--- src/rtl/slug_pkg.sv ---
// slug_pkg: definitions shared by the slug CPU microcode sequencer.
//   state_e        sequencer states (HALT, FETCH, EXEC)
//   *_BIT          bit positions inside the 24-bit control word
//   *_WORD_DEF     idle/fetch control words and the stall hold mask
package slug_pkg;

    typedef enum logic [1:0] {
        ST_HALT  = 2'd0,
        ST_FETCH = 2'd1,
        ST_EXEC  = 2'd2
    } state_e;

    // Control word bit positions (control2 = [23:16], control1 = [15:8], control0 = [7:0])
    localparam int END_BIT   = 15;  // former unused control1[7], active-high
    localparam int RERAM_BIT = 14;  // active-low RAM read
    localparam int WERAM_BIT = 13;  // active-low RAM write
    localparam int LDBC_BIT  = 21;
    localparam int LDOUT_BIT = 19;
    localparam int LDALU_BIT = 12;
    localparam int LDFL_BIT  = 10;
    localparam int LDA_BIT   = 9;
    localparam int LDPC_BIT  = 1;
    localparam int INCPC_BIT = 0;

    localparam logic [23:0] NOP_WORD_DEF   = 24'hFFFFFE;
    localparam logic [23:0] FETCH_WORD_DEF = 24'hFFFFFF;
    localparam logic [23:0] HOLD_MASK_DEF  = 24'h281603;

endpackage

--- src/rtl/useq.sv ---
// useq: microcode sequencer for the slug 4-bit CPU.
// Runs fetch/execute: FETCH latches the program byte into ir, EXEC walks
// microinstructions at ROM address {ir, step} until the end bit or the last
// step, stalling on RAM microsteps while mem_rdy is low.
//
// Ports:
//   clk        in   system clock, posedge
//   rst        in   synchronous active-high reset
//   run        in   run enable, sampled at instruction boundaries
//   prog       in   program byte at the current PC
//   ucode      in   microcode ROM data for address ua
//   mem_rdy    in   RAM ready; low extends a RAM microstep
//   ua         out  microcode address {ir, step}
//   ctl        out  control word to the datapath
//   ir         out  instruction register
//   step       out  current micro-step
//   fetch      out  high in FETCH
//   busy       out  high when not in HALT
//   ucode_err  out  sticky step-budget overrun flag
//
// state    | meaning
// ST_HALT  | idle, ctl = NOP_WORD, waits for run
// ST_FETCH | one cycle, ctl = FETCH_WORD, ir <= prog
// ST_EXEC  | microinstructions from ucode, stalls on RAM steps
module useq
    import slug_pkg::*;
#(
    parameter int                STEP_W     = 3,
    parameter int                CTL_W      = 24,
    parameter logic [CTL_W-1:0]  NOP_WORD   = NOP_WORD_DEF,
    parameter logic [CTL_W-1:0]  FETCH_WORD = FETCH_WORD_DEF,
    parameter logic [CTL_W-1:0]  HOLD_MASK  = HOLD_MASK_DEF
) (
    input  logic                  clk,
    input  logic                  rst,
    input  logic                  run,
    input  logic [7:0]            prog,
    input  logic [CTL_W-1:0]      ucode,
    input  logic                  mem_rdy,
    output logic [8+STEP_W-1:0]   ua,
    output logic [CTL_W-1:0]      ctl,
    output logic [7:0]            ir,
    output logic [STEP_W-1:0]     step,
    output logic                  fetch,
    output logic                  busy,
    output logic                  ucode_err
);

    localparam logic [STEP_W-1:0] STEP_MAX = {STEP_W{1'b1}};

    state_e            state_q, state_d;
    logic [7:0]        ir_q, ir_d;
    logic [STEP_W-1:0] step_q, step_d;
    logic              err_q, err_d;

    logic end_bit, mem_op, stall, last_step;

    always_ff @(posedge clk) begin
        if (rst) begin
            state_q <= ST_HALT;
            ir_q    <= 8'h00;
            step_q  <= '0;
            err_q   <= 1'b0;
        end else begin
            state_q <= state_d;
            ir_q    <= ir_d;
            step_q  <= step_d;
            err_q   <= err_d;
        end
    end

    always_comb begin
        state_d   = state_q;
        ir_d      = ir_q;
        step_d    = step_q;
        err_d     = err_q;
        ctl       = NOP_WORD;
        end_bit   = ucode[END_BIT];
        mem_op    = ~ucode[RERAM_BIT] | ~ucode[WERAM_BIT];
        stall     = 1'b0;
        last_step = 1'b0;

        unique case (state_q)
            ST_HALT: begin
                step_d = '0;
                if (run) state_d = ST_FETCH;
            end
            ST_FETCH: begin
                ctl     = FETCH_WORD;
                ir_d    = prog;
                step_d  = '0;
                state_d = ST_EXEC;
            end
            ST_EXEC: begin
                stall = mem_op & ~mem_rdy;
                if (stall) begin
                    // RAM strobes stay asserted; only the register loads and
                    // PC updates are suppressed so the step can repeat cleanly.
                    ctl = (ucode & ~HOLD_MASK) | (NOP_WORD & HOLD_MASK);
                end else begin
                    ctl       = ucode;
                    last_step = end_bit | (step_q == STEP_MAX);
                    if (last_step) begin
                        step_d  = '0;
                        state_d = run ? ST_FETCH : ST_HALT;
                        if (!end_bit) err_d = 1'b1;
                    end else begin
                        step_d = step_q + STEP_W'(1);
                    end
                end
            end
            default: begin
                state_d = ST_HALT;
                step_d  = '0;
            end
        endcase
    end

    assign ua        = {ir_q, step_q};
    assign ir        = ir_q;
    assign step      = step_q;
    assign fetch     = (state_q == ST_FETCH);
    assign busy      = (state_q != ST_HALT);
    assign ucode_err = err_q;

endmodule

--- config.mk ---
export PLATFORM = asap7
export DESIGN_NAME = useq
export DESIGN_NICKNAME = d
export VERILOG_FILES = /design/src/rtl/slug_pkg.sv /design/src/rtl/useq.sv
export SDC_FILE = /design/constraint.sdc
export NUM_CORES = 1
export LEC_CHECK = 0
export ABC_AREA = 1
export BUFFER_PORTS_ARGS = -buffer_cell BUFx2_ASAP7_75t_R
export CORE_MARGIN = 3
export CORE_UTILIZATION = 36
export CORNER = BC
export DETAILED_ROUTE_END_ITERATION = 10
export PLACE_DENSITY = 0.74
export SYNTH_ARGS = -nofsm -noshare
export SYNTH_HDL_FRONTEND = slang
export SYNTH_SLANG_ARGS = --single-unit
--- constraint.sdc ---
# times in ps, capacitances in fF
create_clock -name clk -period 120 [get_ports clk]
set_input_delay 12 -clock clk [delete_from_list [all_inputs] [get_ports clk]]
set_output_delay 12 -clock clk [all_outputs]
set_load 2 [all_outputs]
==> out/metrics.csv, run 1 <==
stage,metric,value,unit
run_status,outcome,finished with violations,
run_status,violations,setup timing,
placement,dpl_worst_slack,-13.9,ps
timing,timing.final.max_slew_violations,0,
setup_path,worst_r2r_startpoint,state_q[1],
timing,setup_slack,-45.2,ps
routing,detail-route-antenna-nets,0,
floorplanning,fp.dieArea,142,um^2
timing,worst_slew_pin_slew,25.6,ps
placement,place_hpwl,454,um
routing,drc_errors,0,
final_layout,instances_no_fill,259,
setup_path,crit_type,reg2out,
final_layout,layout-drive-gt1-share,0.820,
timing,finalSetupViolCount,41,
timing,max-slew-margin-rel,0.920,
timing,timing_hold_violations_final,0,
power_and_ir_drop,p_leak,19.2,nW
yosys,synth_top_cell_by_area,DFFHQNx1,
placement,placed_cells,230,
yosys,synth_warnings,1,
min_path,holdPathEnd,step[0],
routing,totalWireLength,517,um
yosys,yosys-top-cells-count,"22 x OR2x2, 20 x OA21x2, 14 x DFFHQNx1, 14 x INVx1, 11 x BUFx2",
grt,first_global_vias,1312,
floorplanning,fp.coreArea,33.4,um^2
grt,grtUsageTotal,0.0426,
routing,drt_iter0_drc,49,
yosys,synthFlopType,DFFHQNx1,
floorplanning,pin_count,85,
yosys,synth-seq-cells,14,
final_layout,area_growth,83.2,%
final_layout,antenna_cells,0,
routing,avgRoutedWirePerCell,2.00,um
routing,wl_m3,166,um
routing,vias,1294,
timing,period_share,1.38,
setup_path,startpoint_type,flip-flop,
setup_path,ff2ff_setup_slack,-40,ps
clocking,clock_sinks,14,
timing,fin_tns_setup,-1420,ps
setup_path,r2r.worst_path.cells,8,
placement,port-buffer-count,84,
yosys,ys_top_cells_by_area,"DFFHQNx1 32%, OA21x2 16%, OR2x2 15%",
power_and_ir_drop,powerDensity,21400,nW/um^2
setup_path,reg2reg_to,ir[7],
setup_path,endpoint_kind,primary output,
floorplanning,die_w,11.9,um
floorplanning,rows,21,
final_layout,nNetsFinal,254,
clocking,cts_root_buf,BUFx2,
grt,grt_max_degree,18,
yosys,synth_area,12.6,um^2
routing,wirelength_m2,166,um
routing,highest_layer,M5,
final_layout,final_util,0.694,
min_path,hold_path.class,in2reg,
yosys,synth.most_common_cell,OR2x2,
yosys,synth.avg_cell_area,0.114,um^2
routing,dr_wl_m4,140,um
clocking,cts.clk_slew.worst_paths,19,ps
yosys,ys_seq_area_frac,0.323,
clocking,clock_path_buffers,2,
setup_path,critPathRequiredTime,108,ps
timing,rsz0062_at_grt,true,
timing,post-route-min-period,165,ps
routing,dr.pass1.iters,3,
clocking,cts_tree,built,
placement,gp_congestion,0.500,
yosys,ys_async_sr_fraction,0,
setup_path,cp.arrival,153,ps
job,cap_violations,0,
yosys,synth_cell_types,20,
min_path,min-delay-start,ucode[15],
clocking,htree_levels,1,
timing,fin_skew,1.76,ps
clocking,cts_buffers,3,
yosys,synth.net_count,147,
power_and_ir_drop,vdd_drop_max,0.0122,V
grt,gr-total-overflow,0,
routing,viasPerCell,5.00,
yosys,yosysTopAreaCellShare,0.323,
yosys,synth_cells,111,
min_path,whs_path_depth,3,
clocking,clk_latency,31,ps
floorplanning,start_util,0.379,
power_and_ir_drop,power.total,496,uW
floorplanning,die_y,11.9,um
setup_path,cp_max_fo,7,
grt,grt_pass1_wl,741,um
timing,fmax,6050,MHz
state kept, by name (all words and copies together), names as in the netlist:
signal,count
ir,8
step,3
state_q,2
ucode_err,1
area by class of cell:
type	count	area, um^2
Clock buffer	4	0.335
Timing Repair inverter	1	0.102
Inverter	21	1.25
Sequential cell	14	4.10
Tap cell	42	1.22
Multi-Input combinational cell	63	6.47
Timing Repair Buffer	114	9.67
Fill cell	194	10.2
worst max path at each step:
stage / startpoint / to / slack [ps] / cells past startpoint
global route: state_q[1] / ctl[0] / -50 / 6
finish: state_q[1] / ctl[0] / -45 / 6
detailed placement: state_q[1] / ctl[0] / -14 / 6
floorplan: state_q[1] / ir[1] / -5 / 5
CTS: state_q[1] / ctl[0] / -47 / 6
global placement: state_q[1] / ctl[0] / -12 / 6
timing repair:
| action | in CTS | in global routing |
|---|---|---|
| setup buffers | 13 | 3 |
| hold buffers | 9 | 1 |
| endpoints found under the setup margin | 42 | 44 |
| pin swaps | 7 | 9 |
| endpoints found under the hold margin | 10 | 1 |
| gates resized for setup | 38 | 2 |
| cloned | 1 | 0 |
power by group:
group	switching, mW	total [mW]	leakage, nW	internal [mW]
sequential	0.00408	0.193	2.33	0.189
combinational	0.0820	0.190	16.6	0.108
clock	0.0590	0.113	0.217	0.0538
placed cells by master (no fill, tap or decap):
master and count:
AND2x4 1, AND3x1 3, AO21x2 1, AOI211x1 1
AOI21x1 5, BUFx12f 1, BUFx2 84, BUFx3 20
BUFx4f 1, BUFx6f 12, DFFHQNx1 13, DFFHQNx2 1
INVx1 11, INVx2 4, INVx3 3, INVx4 2
INVx5 1, INVx8 1, NAND2x1 2, NAND2x2 2
NOR2x1 1, NOR2x2 2, NOR3x1 1, OA21x2 20
OAI21x1 2, OR2x2 22
critical path: stages, from the launching register on:
cell	delay (ps)
DFFHQNx1	46
INVx3	9
AND2x4	17
NAND2x2	13
INVx2	6
AO21x2	16
BUFx3	14
layer usage:
layer,GRT usage,up-vias
M7,0,-
M6,0,0
M5,0.0181,0
M4,0.0580,28
M3,0.0640,95
M2,0.0754,627
M1,-,544
metrics by stage:
| stage | area [um^2] | hold WS, ps |
|---|---|---|
| 3_5_place_dp | 19.4 | 24.9 |
| 2_1_floorplan | 12.7 | 6.73 |
| 3_3_place_gp | 19.4 | 24.5 |
| 5_1_grt | 23.2 | 0.244 |
| 6_report | 23.2 | 2.78 |
| 4_1_cts | 23.0 | 0.353 |
cell families (layout without fill, tap and decap cells):
family,Yosys count,in the layout,synth area share
and+or+nand+nor,34,34,0.255
buffers and inverters,34,140,0.174
AOI/OAI and AO/OA,29,29,0.248
DFF,14,14,0.323
(Power assumes the default switching activity.)
==> inputs of run 2 (changes only) <==
Settings changed: CELL_PAD_IN_SITES_DETAIL_PLACEMENT from default to 0, CELL_PAD_IN_SITES_GLOBAL_PLACEMENT from default to 1, CORE_UTILIZATION 36 to 27, PLACE_DENSITY 0.74 to 0.78.
Clock period 120 ps to 190 ps, I/O delays scaled along.
==> out/metrics.csv, run 2 (synthesis gave the netlist of run 1 again) <==
stage,metric,value,unit
placement,port-buffer-count,84,
routing,avgRoutedWirePerCell,2.16,um
timing,worst_slew_pin_slew,48.2,ps
timing,fmax,5480,MHz
setup_path,ff2ff_setup_slack,56,ps
timing,timing.final.max_slew_violations,0,
final_layout,area_growth,53.2,%
floorplanning,rows,24,
timing,max-slew-margin-rel,0.849,
placement,gp_congestion,0.520,
setup_path,cp_cell_sequence,AND2x4 > NAND2x2 > INVx2 > AO21x2 > BUFx2,
power_and_ir_drop,p_clk_frac,0.205,
timing,fin_tns_setup,0,ps
final_layout,largest-register,ir,
routing,drt_iter0_drc,57,
power_and_ir_drop,powerDensity,14000,nW/um^2
setup_path,crit_type,reg2out,
clocking,ctsHoldBuffers,1,
timing,timing_hold_violations_final,0,
setup_path,slowest_delay,56,ps
final_layout,instances_no_fill,234,
job,cap_violations,0,
setup_path,cp_slowest_cell,DFFHQNx1,
setup_path,worst_r2r_startpoint,state_q[0],
routing,dr.pass1.iters,4,
floorplanning,fp.dieArea,165,um^2
final_layout,layout-drive-gt1-share,0.758,
routing,viasPerCell,5.12,
final_layout,layout_common_cells,"88 x BUFx2, 22 x OR2x2, 20 x OA21x2",
clocking,clk_latency,30,ps
grt,grt_max_degree,18,
setup_path,cp.arrival,164,ps
floorplanning,die_w,12.8,um
grt,gr-total-overflow,0,
setup_path,endpoint_kind,primary output,
min_path,whs_path_depth,2,
routing,detail-route-antenna-nets,0,
clocking,cts_tree,built,
timing,period_share,0.961,
setup_path,critPathRequiredTime,171,ps
floorplanning,pin_count,85,
run_status,outcome,completed,
timing,post-route-min-period,183,ps
grt,grtUsageTotal,0.0357,
floorplanning,fp.coreArea,44.1,um^2
clocking,clock_sinks,14,
power_and_ir_drop,pwr-share-comb,0.344,
setup_path,cp_max_fo,7,
power_and_ir_drop,p_int,190,uW
setup_path,r2r.worst_path.cells,3,
clocking,clock_path_buffers,2,
power_and_ir_drop,power.total,272,uW
placement,place_hpwl,468,um
setup_path,cp_top_family,flip-flops,
power_and_ir_drop,vdd_drop_max,0.00197,V
setup_path,critPathBufInv,2,
grt,grt_pass1_wl,724,um
power_and_ir_drop,p_leak,13.9,nW
min_path,min-delay-start,prog[6],
final_layout,layout_commonest_cell,BUFx2,
clocking,cts_root_buf,BUFx2,
grt,first_global_vias,1265,
clocking,postCtsSetupRepairBufs,0,
power_and_ir_drop,pwr-share-seq,0.452,
clocking,cts_resized,0,
final_layout,nNetsFinal,224,
routing,vias,1197,
final_layout,fin_area,19.4,um^2
min_path,hold_path.class,in2reg,
setup_path,startpoint_type,flip-flop,
setup_path,reg2reg_to,ir[2],
power_and_ir_drop,swShare,0.303,
placement,dpl-instance-area,19.1,um^2
timing,finalSetupViolCount,0,
timing,fin_skew,1.20,ps
floorplanning,die_y,12.8,um
timing,rsz0062_at_grt,false,
routing,drc_errors,0,
clocking,cts.clk_slew.worst_paths,18,ps
power_and_ir_drop,p_sw,82.3,uW
final_layout,largest_reg_flops,8,
min_path,holdPathEnd,ir[6],
placement,placed_cells,230,
clocking,cts_buffers,3,
final_layout,fillers,246,
floorplanning,start_util,0.287,
timing,setup_slack,7.47,ps
clocking,htree_levels,1,
final_layout,antenna_cells,0,
routing,totalWireLength,505,um
placement,dpl_worst_slack,41.7,ps
==> run 2: how the worst max path moves through the flow <==
stage                     startpoint  endpoint  slack [ps]  cells past startpoint
after floorplan           state_q[0]   ctl[11]          55                      4
after global placement    state_q[0]    ctl[0]          44                      5
after detailed placement  state_q[0]    ctl[0]          42                      5
after CTS                 state_q[0]    ctl[0]           6                      5
after global routing      state_q[0]    ctl[0]         0.8                      5
final                     state_q[0]    ctl[0]           7                      5
==> run 2: power by group through the flow <==
stage | registers [mW] | clock network (mW) | logic (mW)
CTS | 0.123 | 0.0570 | 0.0953
detailed placement | 0.127 | 0 | 0.0946
global placement | 0.127 | 0 | 0.0941
global route | 0.123 | 0.0602 | 0.0991
floorplan | 0.127 | 0 | 0.0589
finish | 0.123 | 0.0556 | 0.0935
==> run 2: area by class of cell <==
cell class / instances / area [um^2] / share of cell area
tap: 48 / 1.40 / 0.0723
inverter: 21 / 1.11 / 0.0572
sequential: 14 / 4.08 / 0.211
timing repair buffer: 85 / 6.20 / 0.320
multi-input combinational: 63 / 6.36 / 0.328
clock buffer: 3 / 0.219 / 0.0113
==> run 2: through the flow <==
stage / hold WS (ps) / utilization
global route: 0.000375 / 0.439
detailed placement: 31.9 / 0.433
global placement: 31.7 / 0.433
floorplan: 13.7 / -
finish: 1.40 / 0.439
CTS: 0.883 / 0.439
==> run 2: routing by layer <==
| layer | up-vias | track usage | routed length (um) |
|---|---|---|---|
| M1 | 483 | - | - |
| M2 | 569 | 0.0575 | 154 |
| M3 | 90 | 0.0465 | 136 |
| M4 | 51 | 0.0495 | 129 |
| M5 | 2 | 0.0301 | 84 |
| M6 | 2 | 0 | 0 |
| M7 | - | 0 | 0 |
